The PDK used here is IHP SG13G2 with a modified .lib file: the timing, capacitance and power values were changed, while the .lef, .gds and wire RC files are unchanged. All results below are for the modified .lib, and differ from what the original PDK gives.

### config.mk
export PLATFORM = ihp-sg13g2
export DESIGN_NAME = axi_rd_len_fifo
export DESIGN_NICKNAME = d
export VERILOG_FILES = /design/src/rtl/axi_rd_chk_pkg.sv /design/src/rtl/axi_rd_len_fifo.sv
export SDC_FILE = /design/constraint.sdc
export NUM_CORES = 1
export LEC_CHECK = 0
export BUFFER_PORTS_ARGS = -buffer_cell sg13g2_buf_4
export CAP_MARGIN = 25
export CORE_AREA = 20 20 95 98
export DETAILED_ROUTE_END_ITERATION = 6
export DIE_AREA = 0 0 115 118
export GPL_ROUTABILITY_DRIVEN = 0
export LIB_FILES = /design/modified/sg13g2_stdcell_typ_1p20V_25C.lib
export PLACE_DENSITY_LB_ADDON = 0.12
export SLEW_MARGIN = 20
export SYNTH_ARGS = -nofsm -noshare
export SYNTH_HDL_FRONTEND = slang
export SYNTH_SLANG_ARGS = --single-unit
### constraint.sdc
create_clock -name clk -period 4.4 [get_ports clk]
set_input_delay 0.44 -clock clk [delete_from_list [all_inputs] [get_ports clk]]
set_output_delay 0.44 -clock clk [all_outputs]
set_load 0.02 [all_outputs]
### src/rtl/axi_rd_chk_pkg.sv
// Shared types for the AXI read ordering checker: error codes and the
// sticky-vector helper.
package axi_rd_chk_pkg;

    localparam int ERR_CODE_WIDTH = 3;
    localparam int STICKY_WIDTH   = 5;

    typedef enum logic [ERR_CODE_WIDTH-1:0] {
        ERR_NONE         = 3'd0,
        ERR_UNEXPECTED   = 3'd1,
        ERR_EARLY_LAST   = 3'd2,
        ERR_MISSING_LAST = 3'd3,
        ERR_OVERFLOW     = 3'd4,
        ERR_TIMEOUT      = 3'd5
    } err_code_t;

    // Sticky bit for a code: bit (code-1), nothing for ERR_NONE.
    function automatic logic [STICKY_WIDTH-1:0] code_bit(input err_code_t c);
        logic [STICKY_WIDTH-1:0] b;
        b = '0;
        if (c != ERR_NONE) b = STICKY_WIDTH'(1) << (c - 3'd1);
        return b;
    endfunction

endpackage

### src/rtl/axi_rd_len_fifo.sv
// Per-ID FIFO of outstanding burst lengths. Pointers carry one extra bit so
// full and empty are told apart after wrapping.
module axi_rd_len_fifo
    import axi_rd_chk_pkg::*;
#(
    parameter int LEN_WIDTH = 8,
    parameter int DEPTH     = 4
) (
    input  logic                 clk,
    input  logic                 rst,
    input  logic                 push,
    input  logic                 pop,
    input  logic [LEN_WIDTH-1:0] din,
    output logic [LEN_WIDTH-1:0] head,
    output logic                 full,
    output logic                 empty
);
    localparam int AW = $clog2(DEPTH);

    logic [LEN_WIDTH-1:0] mem [DEPTH];
    logic [AW:0]          wr_ptr, rd_ptr;

    assign empty = (wr_ptr == rd_ptr);
    assign full  = (wr_ptr[AW] != rd_ptr[AW]) && (wr_ptr[AW-1:0] == rd_ptr[AW-1:0]);
    assign head  = mem[rd_ptr[AW-1:0]];

    // Pointer update; push into a full FIFO and pop from an empty one are ignored.
    always_ff @(posedge clk) begin
        if (!rst) begin
            wr_ptr <= '0;
            rd_ptr <= '0;
        end else begin
            if (push && !full) wr_ptr <= wr_ptr + 1'b1;
            if (pop && !empty) rd_ptr <= rd_ptr + 1'b1;
        end
    end

    // Storage write; contents need no reset since empty masks them.
    always_ff @(posedge clk) begin
        if (push && !full) mem[wr_ptr[AW-1:0]] <= din;
    end

endmodule

### ihp-sg13g2_excerpts/config.mk
# Some lines of ihp-sg13g2/config.mk
# The design's config.mk overrides what is set with ?=.
export DONT_USE_CELLS += \
sg13g2_lgcp_1 \
sg13g2_sighold \
sg13g2_slgcp_1 \
sg13g2_dfrbp_2
export MIN_ROUTING_LAYER    ?= Metal2
export MAX_ROUTING_LAYER    ?= Metal5
### ihp-sg13g2_excerpts/tech.lef
# Some lines of ihp-sg13g2/lef/sg13g2_tech.lef
LAYER Metal2
  TYPE ROUTING ;
  DIRECTION VERTICAL ;
  PITCH 0.48 ;
  WIDTH 0.20 ;
END Metal2
LAYER Metal3
  TYPE ROUTING ;
  DIRECTION HORIZONTAL ;
  PITCH 0.42 ;
  WIDTH 0.20 ;
END Metal3
LAYER Metal4
  TYPE ROUTING ;
  DIRECTION VERTICAL ;
  PITCH 0.48 ;
  WIDTH 0.20 ;
END Metal4
LAYER Metal5
  TYPE ROUTING ;
  DIRECTION HORIZONTAL ;
  PITCH 0.42 ;
  WIDTH 0.20 ;
END Metal5
# Some lines of ihp-sg13g2/lef/sg13g2_stdcell.lef
SITE CoreSite
  CLASS CORE ;
  SIZE 0.48 BY 3.78 ;
END CoreSite
### ihp-sg13g2_excerpts/setRC.tcl
# Some lines of ihp-sg13g2/setRC.tcl
# kohm/um and pF/um, for estimates until the routed wires are extracted.
set_layer_rc -layer Metal2 -resistance 2.53519E-03 -capacitance 1.69121E-04
set_layer_rc -layer Metal3 -resistance 1.54329E-03 -capacitance 1.82832E-04
set_layer_rc -layer Metal4 -resistance 6.31424E-04 -capacitance 1.66454E-04
set_layer_rc -layer Metal5 -resistance 6.84051E-04 -capacitance 8.57431E-05
set_wire_rc -signal -resistance 2.07259E-03 -capacitance 1.73072E-04
set_wire_rc -clock -resistance 2.48603E-03 -capacitance 1.44812E-04
### ihp-sg13g2_excerpts/modified/cells.lib
/* modified .lib: these are not the original PDK's values */
/* Excerpt of the modified library that the flow read. Cells: for some kinds of gate, the type with
   the most total area after synthesis of the first run. Some cells of the worst setup path after
   synthesis of the first run are included. Some of that path's arcs have their delay table, with
   only the index points near the path's slews and loads. Of an arc's conditions, only those that
   set its delay on the path are kept. The other tables are samples, cut to their first index
   points. Other cells, attributes and tables are omitted. */
/* /design/modified/sg13g2_stdcell_typ_1p20V_25C.lib (modified) */
library (sg13g2_stdcell_typ_1p20V_25C) {
  delay_model : table_lookup;
  capacitive_load_unit (1,pf);
  leakage_power_unit : "1pW";
  time_unit : "1ns";
  voltage_unit : "1V";
  input_threshold_pct_fall : 50;
  input_threshold_pct_rise : 50;
  nom_voltage : 1.2;
  output_threshold_pct_fall : 50;
  output_threshold_pct_rise : 50;
  slew_lower_threshold_pct_fall : 20;
  slew_lower_threshold_pct_rise : 20;
  slew_upper_threshold_pct_fall : 80;
  slew_upper_threshold_pct_rise : 80;
  power_lut_template (POWER_7x7ds1) {
    variable_1 : input_transition_time;
    variable_2 : total_output_net_capacitance;
  }
  lu_table_template (TIMING_DELAY_7x7ds1) {
    variable_1 : input_net_transition;
    variable_2 : total_output_net_capacitance;
  }
  power_lut_template (passive_POWER_7x1ds1) {
    variable_1 : input_transition_time;
  }
  cell (sg13g2_a21oi_1) {
    area : 9.072;
    cell_leakage_power : 93.8711;
    pin (Y) {
      direction : "output";
      function : "!((A1*A2)+B1)";
      max_capacitance : 0.3;
      timing () {
        related_pin : "A1";
        timing_sense : negative_unate;
        timing_type : combinational;
        cell_rise (TIMING_DELAY_7x7ds1) {
          index_1 ("0.0186, 0.0966");
          index_2 ("0.001, 0.0234");
          values ( \
            "0.0637979, 0.243036", \
            "0.098801, 0.28718" \
          );
        }
      }
      internal_power () {
        related_pin : "B1";
        rise_power (POWER_7x7ds1) {
          index_1 ("0.0186, 0.0966, 0.174");
          index_2 ("0.001, 0.0234, 0.039");
          values ( \
            "0.00205045, 0.00245955, 0.00242181", \
            "0.0019961, 0.00223201, 0.00227592", \
            "0.0021369, 0.00216202, 0.00221642" \
          );
        }
      }
    }
    pin (A1) {
      direction : "input";
      capacitance : 0.00244128;
    }
    pin (A2) {
      direction : "input";
      capacitance : 0.00247009;
    }
    pin (B1) {
      direction : "input";
      capacitance : 0.00233141;
    }
  }
  cell (sg13g2_and2_1) {
    area : 9.072;
    cell_leakage_power : 83.9421;
    pin (X) {
      direction : "output";
      function : "(A*B)";
      max_capacitance : 0.3;
      timing () {
        related_pin : "A";
        timing_sense : positive_unate;
        timing_type : combinational;
        cell_rise (TIMING_DELAY_7x7ds1) {
          index_1 ("0.0186, 0.0966, 0.174");
          index_2 ("0.001, 0.0234, 0.039");
          values ( \
            "0.0868497, 0.176957, 0.234208", \
            "0.129018, 0.220401, 0.277552", \
            "0.15669, 0.249155, 0.306603" \
          );
        }
      }
    }
    pin (A) {
      direction : "input";
      capacitance : 0.00167809;
    }
    pin (B) {
      direction : "input";
      capacitance : 0.00167384;
    }
  }
  cell (sg13g2_buf_2) {
    area : 9.072;
    pin (X) {
      direction : "output";
      function : "A";
      max_capacitance : 0.6;
      timing () {
        related_pin : "A";
        timing_sense : positive_unate;
        timing_type : combinational;
        cell_rise (TIMING_DELAY_7x7ds1) {
          index_1 ("0.0186, 0.0966");
          index_2 ("0.001, 0.0468");
          values ( \
            "0.0695247, 0.15649", \
            "0.11595, 0.204257" \
          );
        }
      }
    }
    pin (A) {
      direction : "input";
      capacitance : 0.00185967;
    }
  }
  cell (sg13g2_buf_8) {
    area : 23.5872;
    cell_leakage_power : 360.199;
    pin (X) {
      direction : "output";
      function : "A";
      max_capacitance : 2.4;
    }
    pin (A) {
      direction : "input";
      capacitance : 0.0060817;
    }
  }
  cell (sg13g2_dfrbpq_1) {
    area : 48.9888;
    cell_leakage_power : 505.411;
    pin (Q) {
      direction : "output";
      function : "IQ";
      max_capacitance : 0.3;
      timing () {
        related_pin : "CLK";
        timing_sense : non_unate;
        timing_type : rising_edge;
        cell_fall (TIMING_DELAY_7x7ds1) {
          index_1 ("0.0186, 0.0966");
          index_2 ("0.001, 0.0234");
          values ( \
            "0.228342, 0.309495", \
            "0.284003, 0.365342" \
          );
        }
      }
    }
    pin (CLK) {
      direction : "input";
      capacitance : 0.00207726;
      internal_power () {
        rise_power (passive_POWER_7x1ds1) {
          index_1 ("0.0186, 0.0966");
          values ( \
            "0.0079537, 0.00767556" \
          );
        }
      }
    }
    pin (D) {
      direction : "input";
      capacitance : 0.00106471;
    }
    pin (RESET_B) {
      direction : "input";
      capacitance : 0.00381499;
    }
    ff (IQ,IQN) {
      clear : "RESET_B'";
      clocked_on : "CLK";
      next_state : "D";
    }
  }
  cell (sg13g2_inv_1) {
    area : 5.4432;
    cell_leakage_power : 71.8236;
    pin (Y) {
      direction : "output";
      function : "!(A)";
      max_capacitance : 0.3;
      timing () {
        related_pin : "A";
        timing_sense : negative_unate;
        timing_type : combinational;
        cell_rise (TIMING_DELAY_7x7ds1) {
          index_1 ("0.0186, 0.0966, 0.174");
          index_2 ("0.001, 0.0234, 0.039");
          values ( \
            "0.0273511, 0.112913, 0.170422", \
            "0.0529784, 0.169414, 0.229215", \
            "0.0657809, 0.21417, 0.280945" \
          );
        }
      }
    }
    pin (A) {
      direction : "input";
      capacitance : 0.00212191;
    }
  }
  cell (sg13g2_mux2_1) {
    area : 18.144;
    cell_leakage_power : 184.754;
    pin (X) {
      direction : "output";
      function : "(!S*A0)+(S*A1)";
      max_capacitance : 0.3;
      timing () {
        related_pin : "S";
        timing_sense : negative_unate;
        timing_type : combinational;
        when : "(A0 * !A1)";
        cell_fall (TIMING_DELAY_7x7ds1) {
          index_1 ("0.0966, 0.174, 0.3294");
          index_2 ("0.001, 0.0234, 0.039");
          values ( \
            "0.201231, 0.278456, 0.320868", \
            "0.226121, 0.303209, 0.345795", \
            "0.261825, 0.339023, 0.381491" \
          );
        }
      }
      internal_power () {
        related_pin : "S";
        rise_power (POWER_7x7ds1) {
          index_1 ("0.0186, 0.0966");
          index_2 ("0.001, 0.0234, 0.039");
          values ( \
            "0.0122536, 0.0127674, 0.0128046", \
            "0.0121303, 0.0126181, 0.0126969" \
          );
        }
      }
    }
    pin (A0) {
      direction : "input";
      capacitance : 0.00211322;
    }
    pin (A1) {
      direction : "input";
      capacitance : 0.0021923;
    }
    pin (S) {
      direction : "input";
      capacitance : 0.00383824;
    }
  }
  cell (sg13g2_nand2_1) {
    area : 7.2576;
    cell_leakage_power : 44.6851;
    pin (Y) {
      direction : "output";
      function : "!(A*B)";
      max_capacitance : 0.3;
      timing () {
        related_pin : "A";
        timing_sense : negative_unate;
        timing_type : combinational;
        cell_rise (TIMING_DELAY_7x7ds1) {
          index_1 ("0.0186, 0.0966");
          index_2 ("0.001, 0.0234, 0.039");
          values ( \
            "0.0233995, 0.0894661, 0.133999", \
            "0.0450168, 0.133398, 0.17952" \
          );
        }
      }
    }
    pin (A) {
      direction : "input";
      capacitance : 0.00216445;
    }
    pin (B) {
      direction : "input";
      capacitance : 0.00223359;
    }
  }
  cell (sg13g2_nor3_2) {
    area : 16.3296;
    pin (Y) {
      direction : "output";
      function : "!(A+B+C)";
      max_capacitance : 0.6;
      timing () {
        related_pin : "B";
        timing_sense : negative_unate;
        timing_type : combinational;
        cell_rise (TIMING_DELAY_7x7ds1) {
          index_1 ("0.0186, 0.0966");
          index_2 ("0.001, 0.0468");
          values ( \
            "0.0989872, 0.412174", \
            "0.136543, 0.456687" \
          );
        }
      }
    }
    pin (A) {
      direction : "input";
      capacitance : 0.00455016;
    }
    pin (B) {
      direction : "input";
      capacitance : 0.00454392;
    }
    pin (C) {
      direction : "input";
      capacitance : 0.00440176;
    }
  }
  cell (sg13g2_nor4_2) {
    area : 21.7728;
    cell_leakage_power : 123.712;
    pin (Y) {
      direction : "output";
      function : "!(A+B+C+D)";
      max_capacitance : 0.6;
    }
    pin (A) {
      direction : "input";
      capacitance : 0.00454952;
    }
    pin (B) {
      direction : "input";
      capacitance : 0.00451656;
    }
    pin (C) {
      direction : "input";
      capacitance : 0.00448093;
    }
    pin (D) {
      direction : "input";
      capacitance : 0.00437184;
    }
  }
  cell (sg13g2_o21ai_1) {
    area : 9.072;
    cell_leakage_power : 73.4512;
    pin (Y) {
      direction : "output";
      function : "!((A1+A2)*B1)";
      max_capacitance : 0.3;
      timing () {
        related_pin : "A1";
        timing_sense : negative_unate;
        timing_type : combinational;
        cell_rise (TIMING_DELAY_7x7ds1) {
          index_1 ("0.0186, 0.0966, 0.174");
          index_2 ("0.001, 0.0234, 0.039");
          values ( \
            "0.0915729, 0.306369, 0.453448", \
            "0.130627, 0.350764, 0.498231", \
            "0.156021, 0.388758, 0.536765" \
          );
        }
      }
    }
    pin (A1) {
      direction : "input";
      capacitance : 0.0032704;
    }
    pin (A2) {
      direction : "input";
      capacitance : 0.00324038;
    }
    pin (B1) {
      direction : "input";
      capacitance : 0.00311334;
    }
  }
  cell (sg13g2_or3_1) {
    area : 12.7008;
    cell_leakage_power : 80.4692;
    pin (X) {
      direction : "output";
      function : "(A+B+C)";
      max_capacitance : 0.3;
    }
    pin (A) {
      direction : "input";
      capacitance : 0.00194567;
    }
    pin (B) {
      direction : "input";
      capacitance : 0.00189572;
    }
    pin (C) {
      direction : "input";
      capacitance : 0.00180231;
    }
  }
  cell (sg13g2_or3_2) {
    area : 14.5152;
    pin (X) {
      direction : "output";
      function : "(A+B+C)";
      max_capacitance : 0.6;
      timing () {
        related_pin : "B";
        timing_sense : positive_unate;
        timing_type : combinational;
        cell_rise (TIMING_DELAY_7x7ds1) {
          index_1 ("0.3294, 0.6408");
          index_2 ("0.001, 0.0468");
          values ( \
            "0.190875, 0.27297", \
            "0.254427, 0.345515" \
          );
        }
      }
    }
    pin (A) {
      direction : "input";
      capacitance : 0.00193927;
    }
    pin (B) {
      direction : "input";
      capacitance : 0.00189116;
    }
    pin (C) {
      direction : "input";
      capacitance : 0.00179753;
    }
  }
  cell (sg13g2_tiehi) {
    area : 7.2576;
    cell_leakage_power : 43.5496;
    pin (L_HI) {
      direction : "output";
      function : "1";
    }
  }
  cell (sg13g2_xor2_1) {
    area : 14.5152;
    cell_leakage_power : 203.299;
    pin (X) {
      direction : "output";
      function : "(A^B)";
      max_capacitance : 0.3;
      timing () {
        related_pin : "B";
        timing_sense : positive_unate;
        timing_type : combinational;
        when : "!A";
        cell_fall (TIMING_DELAY_7x7ds1) {
          index_1 ("0.0186, 0.0966");
          index_2 ("0.001, 0.0234");
          values ( \
            "0.0801549, 0.140457", \
            "0.111056, 0.172789" \
          );
        }
      }
    }
    pin (A) {
      direction : "input";
      capacitance : 0.00465367;
    }
    pin (B) {
      direction : "input";
      capacitance : 0.00415984;
    }
  }
}
The following results are with the modified .lib, not the original.
==> After elaboration in Yosys (flattened, before gate mapping) <==
Memories as Yosys holds them, arrays and structs flattened. A register that Yosys moved wholly into a read port is not among the register bits.
Index checks and enable logic that the tools add are counted.
Widths: inputs -> output; s select.
{ "totals": {"reg_bits": 6, "ramBits": 32, "inputBits": 12, "out_inout_bits": 10, "elab_cells": 17, "mem_count": 1} }
{ "op_classes": {"addsub": 2, "n_eq_ne": 3, "muxes": 4, "reduce_logical": 5} }
{ "mem_list": {"columns": ["name", "depth", "width", "rd", "rd_ports_with_merged_regs", "wr", "line_no", "rtl"], "rows": [
  ["mem", 4, 8, 1, 1, 1, "axi_rd_len_fifo.sv:20", "logic [LEN_WIDTH-1:0] mem [DEPTH];"]
]} }
{ "op_table": {"columns": ["operator", "count"], "rows": [
  ["$add 3x1->3 const B", 2],
  ["$mux 2", 2],
  ["$eq 3x3->1", 1],
  ["$logic_and 1x1->1", 3],
  ["$eq 2x2->1", 1],
  ["$logic_not 1->1", 2],
  ["$mux 1", 2],
  ["$ne 1x1->1", 1]
]} }

==> Depth between registers and ports, before layout <==
Gate-level depths: netlist of the first run.
{ "depth": {"ltp_word": 6, "ltp_mapped": 6, "ltp_nobuf": 4} }

==> Least setup slack after synthesis of the first run <==
Ideal clock, no wire load.
{ "synth_path": {"path_kind": "register -> register", "start": "register wr_ptr[0]", "end": "memory mem[1][0]", "setup_ps": 182, "t_arrival_ps": 1415, "t_required_ps": 4218, "path_slack_ps": 2803, "stages_incl_launch_ff": 7, "path_buffers": 2, "period_less_slack_ps": 1597, "path_cell_list": "dfrbpq_1 -> buf_8 -> xor2_1 -> nor3_2 -> or3_2 -> buf_2 -> mux2_1"} }
{ "synth_between": {"elab_chain_len": 6} }
{ "synth_rtl": {"columns": ["element", "line_no", "rtl"], "rows": [
  ["start, declared", "axi_rd_len_fifo.sv:21", "logic [AW:0] wr_ptr, rd_ptr;"],
  ["start signal, assigned", "axi_rd_len_fifo.sv:33", "if (push && !full) wr_ptr <= wr_ptr + 1'b1;"],
  ["$eq 2x2->1", "axi_rd_len_fifo.sv:24", "assign full = (wr_ptr[AW] != rd_ptr[AW]) && (wr_ptr[AW-1:0] == rd_ptr[AW-1:0]);"],
  ["$logic_and 1x1->1", "axi_rd_len_fifo.sv:24", null],
  ["named net full", "axi_rd_len_fifo.sv:15", "output logic full,"],
  ["$logic_not 1->1", "axi_rd_len_fifo.sv:40", "if (push && !full) mem[wr_ptr[AW-1:0]] <= din;"],
  ["$logic_and 1x1->1", "axi_rd_len_fifo.sv:40", null],
  ["$mux 1", "axi_rd_len_fifo.sv:40", null],
  ["$mux 1 (not written as such)", "axi_rd_len_fifo.sv:40", null],
  ["end, declared", "axi_rd_len_fifo.sv:20", null]
]} }
The timed path passes the listed nets, and every way through them passes these cells.

==> Final worst setup path of the first run <==
{ "layout_path": {"start": "register wr_ptr[0]", "end": "memory mem[0][2]"} }
{ "layout_between": {"elab_chain_len": 6} }
{ "layout_rtl": {"columns": ["element", "line_no"], "rows": [
  ["$eq 2x2->1", "axi_rd_len_fifo.sv:24"],
  ["$logic_and 1x1->1", "axi_rd_len_fifo.sv:24"],
  ["$logic_not 1->1", "axi_rd_len_fifo.sv:40"],
  ["$logic_and 1x1->1", "axi_rd_len_fifo.sv:40"],
  ["$mux 1", "axi_rd_len_fifo.sv:40"],
  ["$mux 1 (not written as such)", "axi_rd_len_fifo.sv:40"]
]} }
Parallel ways exist; a longest one is shown, timed or not.

==> The excerpt's cells in the synthesized netlist of the first run <==
{ "synth_cells_by_type": {"columns": ["cell", "count", "area_um2"], "rows": [
  ["dfrbpq_1", 40, 1959.6],
  ["mux2_1", 33, 598.8],
  ["a21oi_1", 6, 54.4],
  ["o21ai_1", 5, 45.4],
  ["nor4_2", 2, 43.5],
  ["xor2_1", 3, 43.5],
  ["or3_1", 3, 38.1],
  ["nor3_2", 2, 32.7],
  ["or3_2", 2, 29.0],
  ["buf_8", 1, 23.6],
  ["inv_1", 4, 21.8],
  ["nand2_1", 2, 14.5],
  ["and2_1", 1, 9.1],
  ["buf_2", 1, 9.1],
  ["tiehi", 1, 7.3],
  ["types not in the excerpt (7)", 15, 373.8],
  ["total", 121, 3304.0]
]} }

==> Slew, load and delay along the worst setup path after synthesis of the first run <==
Ideal clock, no wire load.
{ "synth_launch": {"path_kind": "register -> register", "launch_clock_arrival_ns": 0.0000} }
{ "synth_path_arcs": {"columns": ["cell", "pins", "edge_in_out", "input_slew_ns", "output_load_pF", "cell_delay_ns"], "rows": [
  ["dfrbpq_1", "CLK -> Q", "rise -> fall", 0.0000, 0.0060, 0.2331],
  ["buf_8", "A -> X", "fall -> fall", 0.0426, 0.0202, 0.1008],
  ["xor2_1", "B -> X", "fall -> fall", 0.0298, 0.0091, 0.1064],
  ["nor3_2", "B -> Y", "fall -> rise", 0.0783, 0.0420, 0.4128],
  ["or3_2", "B -> X", "rise -> rise", 0.4493, 0.0019, 0.2170],
  ["buf_2", "A -> X", "rise -> rise", 0.0375, 0.0335, 0.1427],
  ["mux2_1", "S -> X", "rise -> fall", 0.0974, 0.0011, 0.2017]
]} }
{ "synth_capture": {"t_arrival_ns": 1.4145, "t_required_ns": 4.2176, "path_slack_ns": 2.8030} }

The following results are with the modified .lib, not the original.
==> results of run 1 <==
layer usage:
metal / track usage [%] / routed length (um) / vias up
Metal4: 0 / 12 / 0
Metal2: 12.8 / 2570 / 464
Metal5: 0 / 0 / -
Metal3: 8.29 / 2120 / 5
Metal1: - / - / 579
cell families after synthesis:
family          synth area share, %
compound gates                 3.02
xor+xnor                       1.76
buf+inv                        2.53
flops                          59.3
mux                            27.3
other cells                   0.220
simple gates                   5.82
critical path, stage by stage, from the launching register on:
cell	delay, ns
dfrbpq_1	0.36
xor2_1	0.18
nor3_2	0.17
nor4_2	0.67
mux2_1	0.34
placed cells by master, fill, tap and decap left out:
| cell | Yosys | routed |
|---|---|---|
| buf_4 | 1 | 30 |
| xnor2_1 | 1 | 1 |
| nor4_2 | 2 | 2 |
| tiehi | 1 | 40 |
| or3_1 | 3 | 3 |
| and2_1 | 1 | 1 |
| xor2_1 | 3 | 3 |
| o21ai_1 | 5 | 5 |
| nand2_1 | 2 | 2 |
| dfrbpq_1 | 40 | 40 |
| inv_1 | 4 | 4 |
| buf_1 | 2 | 2 |
| mux2_1 | 33 | 33 |
| a21oi_1 | 6 | 6 |
| nand3_1 | 1 | 1 |
| or3_2 | 2 | 2 |
| nor3_2 | 2 | 2 |
| nor2_1 | 1 | 1 |
| mux4_1 | 8 | 8 |
| nor3_1 | 1 | 1 |
power by group through the flow:
stage	Sequential, mW	Clock [mW]	Combinational, mW
detailed placement	0.458	0	0.154
global placement	0.456	0	0.151
finish	0.453	0.145	0.153
global route	0.459	0.161	0.164
CTS	0.454	0.150	0.155
floorplan	0.443	0	0.117
stage by stage:
stage | util [%] | area (um^2) | setup slack, ns
2_1_floorplan | - | 3590 | 2.80
3_3_place_gp | 72.0 | 3840 | 2.54
3_5_place_dp | 72.0 | 3840 | 2.51
4_1_cts | 74.4 | 3980 | 2.49
5_1_grt | 74.4 | 3980 | 2.35
6_report | 74.4 | 3980 | 2.50
layout make-up:
cell class                      instances  share of cell area [%]
Multi-Input combinational cell         71                    31.5
Tie cell                               40                    7.30
Clock buffer                            9                    3.29
Timing Repair Buffer                   23                    8.03
Inverter                                4                   0.548
Sequential cell                        40                    49.3
registers in the layout, summed over array words and instances (netlist names), named ones only:
name and flops:
wr_ptr 3, mem 32, rd_ptr 3
worst paths after layout:
kind,from,endpoint,slack (ns),cells after the start
max,wr_ptr[0],mem[0][2],2.50,4
min,din[4],mem[2][4],0.42,2
max reg2reg,wr_ptr[0],mem[0][2],2.50,4
min reg2reg,mem[2][5],mem[2][5],0.44,1
==> reports/metrics.yaml, run 1 <==
cts_buffers: 9
start_kind: "flip-flop"
cts_tree: "done"
insertion_delay_ns: 0.26
final-setup-viol-count: 0
grt_max_degree: 9
via_per_inst: 5.60
power.leakage_nw: 86.9
yosys_warnings: 1
htreeDepth: 3
ant_nets: 0
switching_share_pct: 18.0
critPathRequiredTime_ns: 4.48
synth_cell_types: 22
max_slew_margin_pct: 68.4
status: "finished, final reports clean"
syn2layout_area_growth_pct: 20.3
arrival_ns: 1.98
num_antenna_cells: 0
end_kind: "flip-flop"
ios: 22
ys_ff_latch: 40
fin_crit_sh_pct: 43.3
post_cts_resized: 0
peakVddDrop_mv: 2.19
clockBufferDepth: 2
fin_nets: 201
drv_cap: 0
row_count: 19
synth-main-ff-cell: "dfrbpq_1"
grt_pass1_wl_um: 7470
core_area_um2: 5340
syn_area_per_cell_um2: 27.3
synth_most_common_cell: "dfrbpq_1"
fmax_mhz: 525
overflow: 0
p_per_area_nw_per_um2: 189
layout_min_cycle_time_ns: 1.90
drtIter0Drc: 58
finClkSkew_ns: 0.00393
multiInputGateArea_um2: 1250
clkSinkCount: 40
die_h_um: 118
worstHoldPathType: "in2reg"
finalHoldViolCount: 0
antenna_found_initial: 0
drive_gt1_share_pct: 19.3
power.share.clock_pct: 19.3
dp_cells: 178
finalPower_uw: 751
comb_power_share_pct: 20.4
routedWlPerCell_um: 25.1
drt_first_pass_iters: 4
crit_type: "reg2reg"
via_count: 1048
dp_hpwl_um: 3500
fp.dieW_um: 115
grt_usage_pct: 5.16
power.switching_uw: 135
maxSlewViolCount: 0
synthCells: 121
worstMarginPinSlew_ns: 0.793
cts_setup_buffers: 0
drc: 0
yosys-top-cells-count: "dfrbpq_1, mux2_1, mux4_1"
initial_core_util_pct: 61.8
drt-total-wl_um: 4700
taps: 0
die-area_um2: 13600
setup_tns_ns: 0
synth_area_leaders: "dfrbpq_1, mux2_1, mux4_1"
pwr-share-seq_pct: 60.3
io_buffers: 21
internal_power_uw: 615
stdcell_count: 187
synth_area_um2: 3300
hold_buffers: 0
synth_top_area_share_pct: 59.3
rsz0062_at_grt: "no"
root_buffer: "buf_4"
ys_seq_area_share_pct: 59.3
worst_hold_slack_ns: 0.424
regArea_um2: 1960
crit_path_max_fanout: 8
clkTransAtPathRegs_ns: 0.05
drv_fanout: 0
yosys.area.top_type: "dfrbpq_1"
fillers: 218
first_global_vias: 1176
No activity file was read; power rests on OpenSTA's default activity.
==> run 2: changes to the inputs <==
CORE_AREA = 20 20 102 105   (was 20 20 95 98)
DIE_AREA = 0 0 122 125   (was 0 0 115 118)
clock period = 1.75 ns   (was 4.4 ns; I/O delays follow)
The following results are with the modified .lib, not the original.
==> run 2 against run 1 <==
  * Combinational power rose to 2.6 times the previous value
  * Worst setup slack got worse by 2.3 ns
  * Critical endpoint is now mem[3][4]
  * Total power grew to 2.5 times the previous value
  * Largest cell class unchanged
==> reports/metrics.yaml, run 2 (synthesized netlist as in run 1, its figures left out) <==
finalHoldViolCount: 0  # unchanged
cp_cell_sequence: "xor2_1 > nor3_2 > nor3_1 > buf_4 > mux2_1"
drt-total-wl_um: 4840  # +3.0%
multiInputGateArea_um2: 1250  # unchanged
worst_hold_slack_ns: 0.155  # -0.269 ns
row_count: 21  # +2
htreeDepth: 3  # unchanged
critPathMaxStageDelay_ns: 0.33  # -0.34 ns
end_kind: "flip-flop"
fin_crit_sh_pct: 90.8  # +48 points
max_slew_margin_pct: 85.2  # +17 points
overflow: 0  # unchanged
pre_cts_slack_ns: 0.0945  # -2.42 ns
clkTransAtPathRegs_ns: 0.05  # about the same
fin_nets: 212  # +5.5%
initial_core_util_pct: 51.0  # -11 points
hold_buffers: 0  # unchanged
grt_usage_pct: 4.86  # -0.31 points
arrival_ns: 1.68  # -0.30 ns
grt_pass1_wl_um: 7880  # +5.4%
layout_setup_ws_ns: 0.160  # -2.34 ns
power.leakage_nw: 133  # +53%
insertion_delay_ns: 0.27  # about the same
die-area_um2: 15300  # +12%
start_kind: "flip-flop"
die_h_um: 125  # +5.9%
fp.dieW_um: 122  # +6.1%
cts_tree: "done"
root_buffer: "buf_4"
ios: 22  # unchanged
fmax_mhz: 629  # +20%
critPathRequiredTime_ns: 1.84  # -2.64 ns
cts_buffers: 9  # unchanged
finClkSkew_ns: 0.00447  # +0.000538 ns
clkSinkCount: 40  # unchanged
fillers: 320  # +47%
drt_first_pass_iters: 4  # unchanged
routedWlPerCell_um: 24.4  # -2.8%
crit_type: "reg2reg"
drv_fanout: 0  # unchanged
io_buffers: 21  # unchanged
grt_max_degree: 9  # unchanged
drc: 0  # unchanged
core_area_um2: 6480  # +21%
clockBufferDepth: 2  # unchanged
mostFrequentLayoutCells: "dfrbpq_1, tiehi, mux2_1"
final_core_util_pct: 62.8  # -12 points
worstMarginPinSlew_ns: 0.371  # -0.422 ns
p_per_area_nw_per_um2: 465  # +150%
via_per_inst: 5.41  # -3.4%
first_global_vias: 1248  # +6.1%
num_antenna_cells: 0  # unchanged
maxSlewViolCount: 0  # unchanged
drv_cap: 0  # unchanged
dp_hpwl_um: 3660  # +4.6%
peakVddDrop_mv: 1.93  # -12%
via_count: 1072  # +2.3%
final-setup-viol-count: 0  # unchanged
cp_slowest_cell: "dfrbpq_1"
status: "finished, final reports clean"
drive_gt1_share_pct: 20.2  # +0.95 points
antenna_found_initial: 0  # unchanged
crit_family: "simple AND/OR/NAND/NOR gates"
drtIter0Drc: 57  # -1.7%
worstHoldPathType: "in2reg"
layout_min_cycle_time_ns: 1.59  # -0.314 ns
ant_nets: 0  # unchanged
critical_path_buf_inv_count: 1  # +1
taps: 0  # unchanged
crit_path_max_fanout: 8  # unchanged
regArea_um2: 1960  # unchanged
largest_reg_flops: 32  # unchanged
syn2layout_area_growth_pct: 23.1
[run 2: cell type report]
| cell class | instances | area share [%] |
|---|---|---|
| sequential | 40 | 48.2 |
| multi-input combinational | 71 | 30.8 |
| clock buffer | 9 | 3.21 |
| inverter | 4 | 0.535 |
| tie | 40 | 7.14 |
| timing repair buffer | 34 | 10.1 |
[run 2: path summary, 6_finish.rpt]
path,start,endpoint,slack [ns],cells after the start
setup / recovery,rd_ptr[0],mem[3][4],0.16,5
hold / removal,din[4],mem[0][4],0.16,2
setup reg to reg,rd_ptr[0],mem[3][4],0.16,5
hold reg to reg,mem[0][6],mem[0][6],0.44,1
[run 2: power breakdown]
group	switching (mW)	total (mW)	internal (mW)
logic	0.123	0.402	0.279
registers	0.0588	1.13	1.07
clock network	0.160	0.360	0.200
[run 2: routing by layer]
layer / track usage [%] / vias to the layer above / wire [um]
Metal5: 0 / - / 0
Metal2: 11.9 / 466 / 2640
Metal4: 0 / 0 / 8
Metal1: - / 602 / -
Metal3: 7.87 / 4 / 2190
[run 2: what timing repair did]
action,in CTS,in global routing
resized for setup,0,4
setup buffers,0,5
endpoints found under the setup margin,0,24
[run 2: metrics by stage]
step	area (um^2)	TNS, ns	instances	power (mW)
after floorplan	3590	0	160	1.41
after global placement	3890	0	184	1.53
after detailed placement	3890	0	184	1.54
after CTS	4020	0	193	1.91
after global routing	4070	-0.000259	198	1.98
final	4070	0	198	1.89
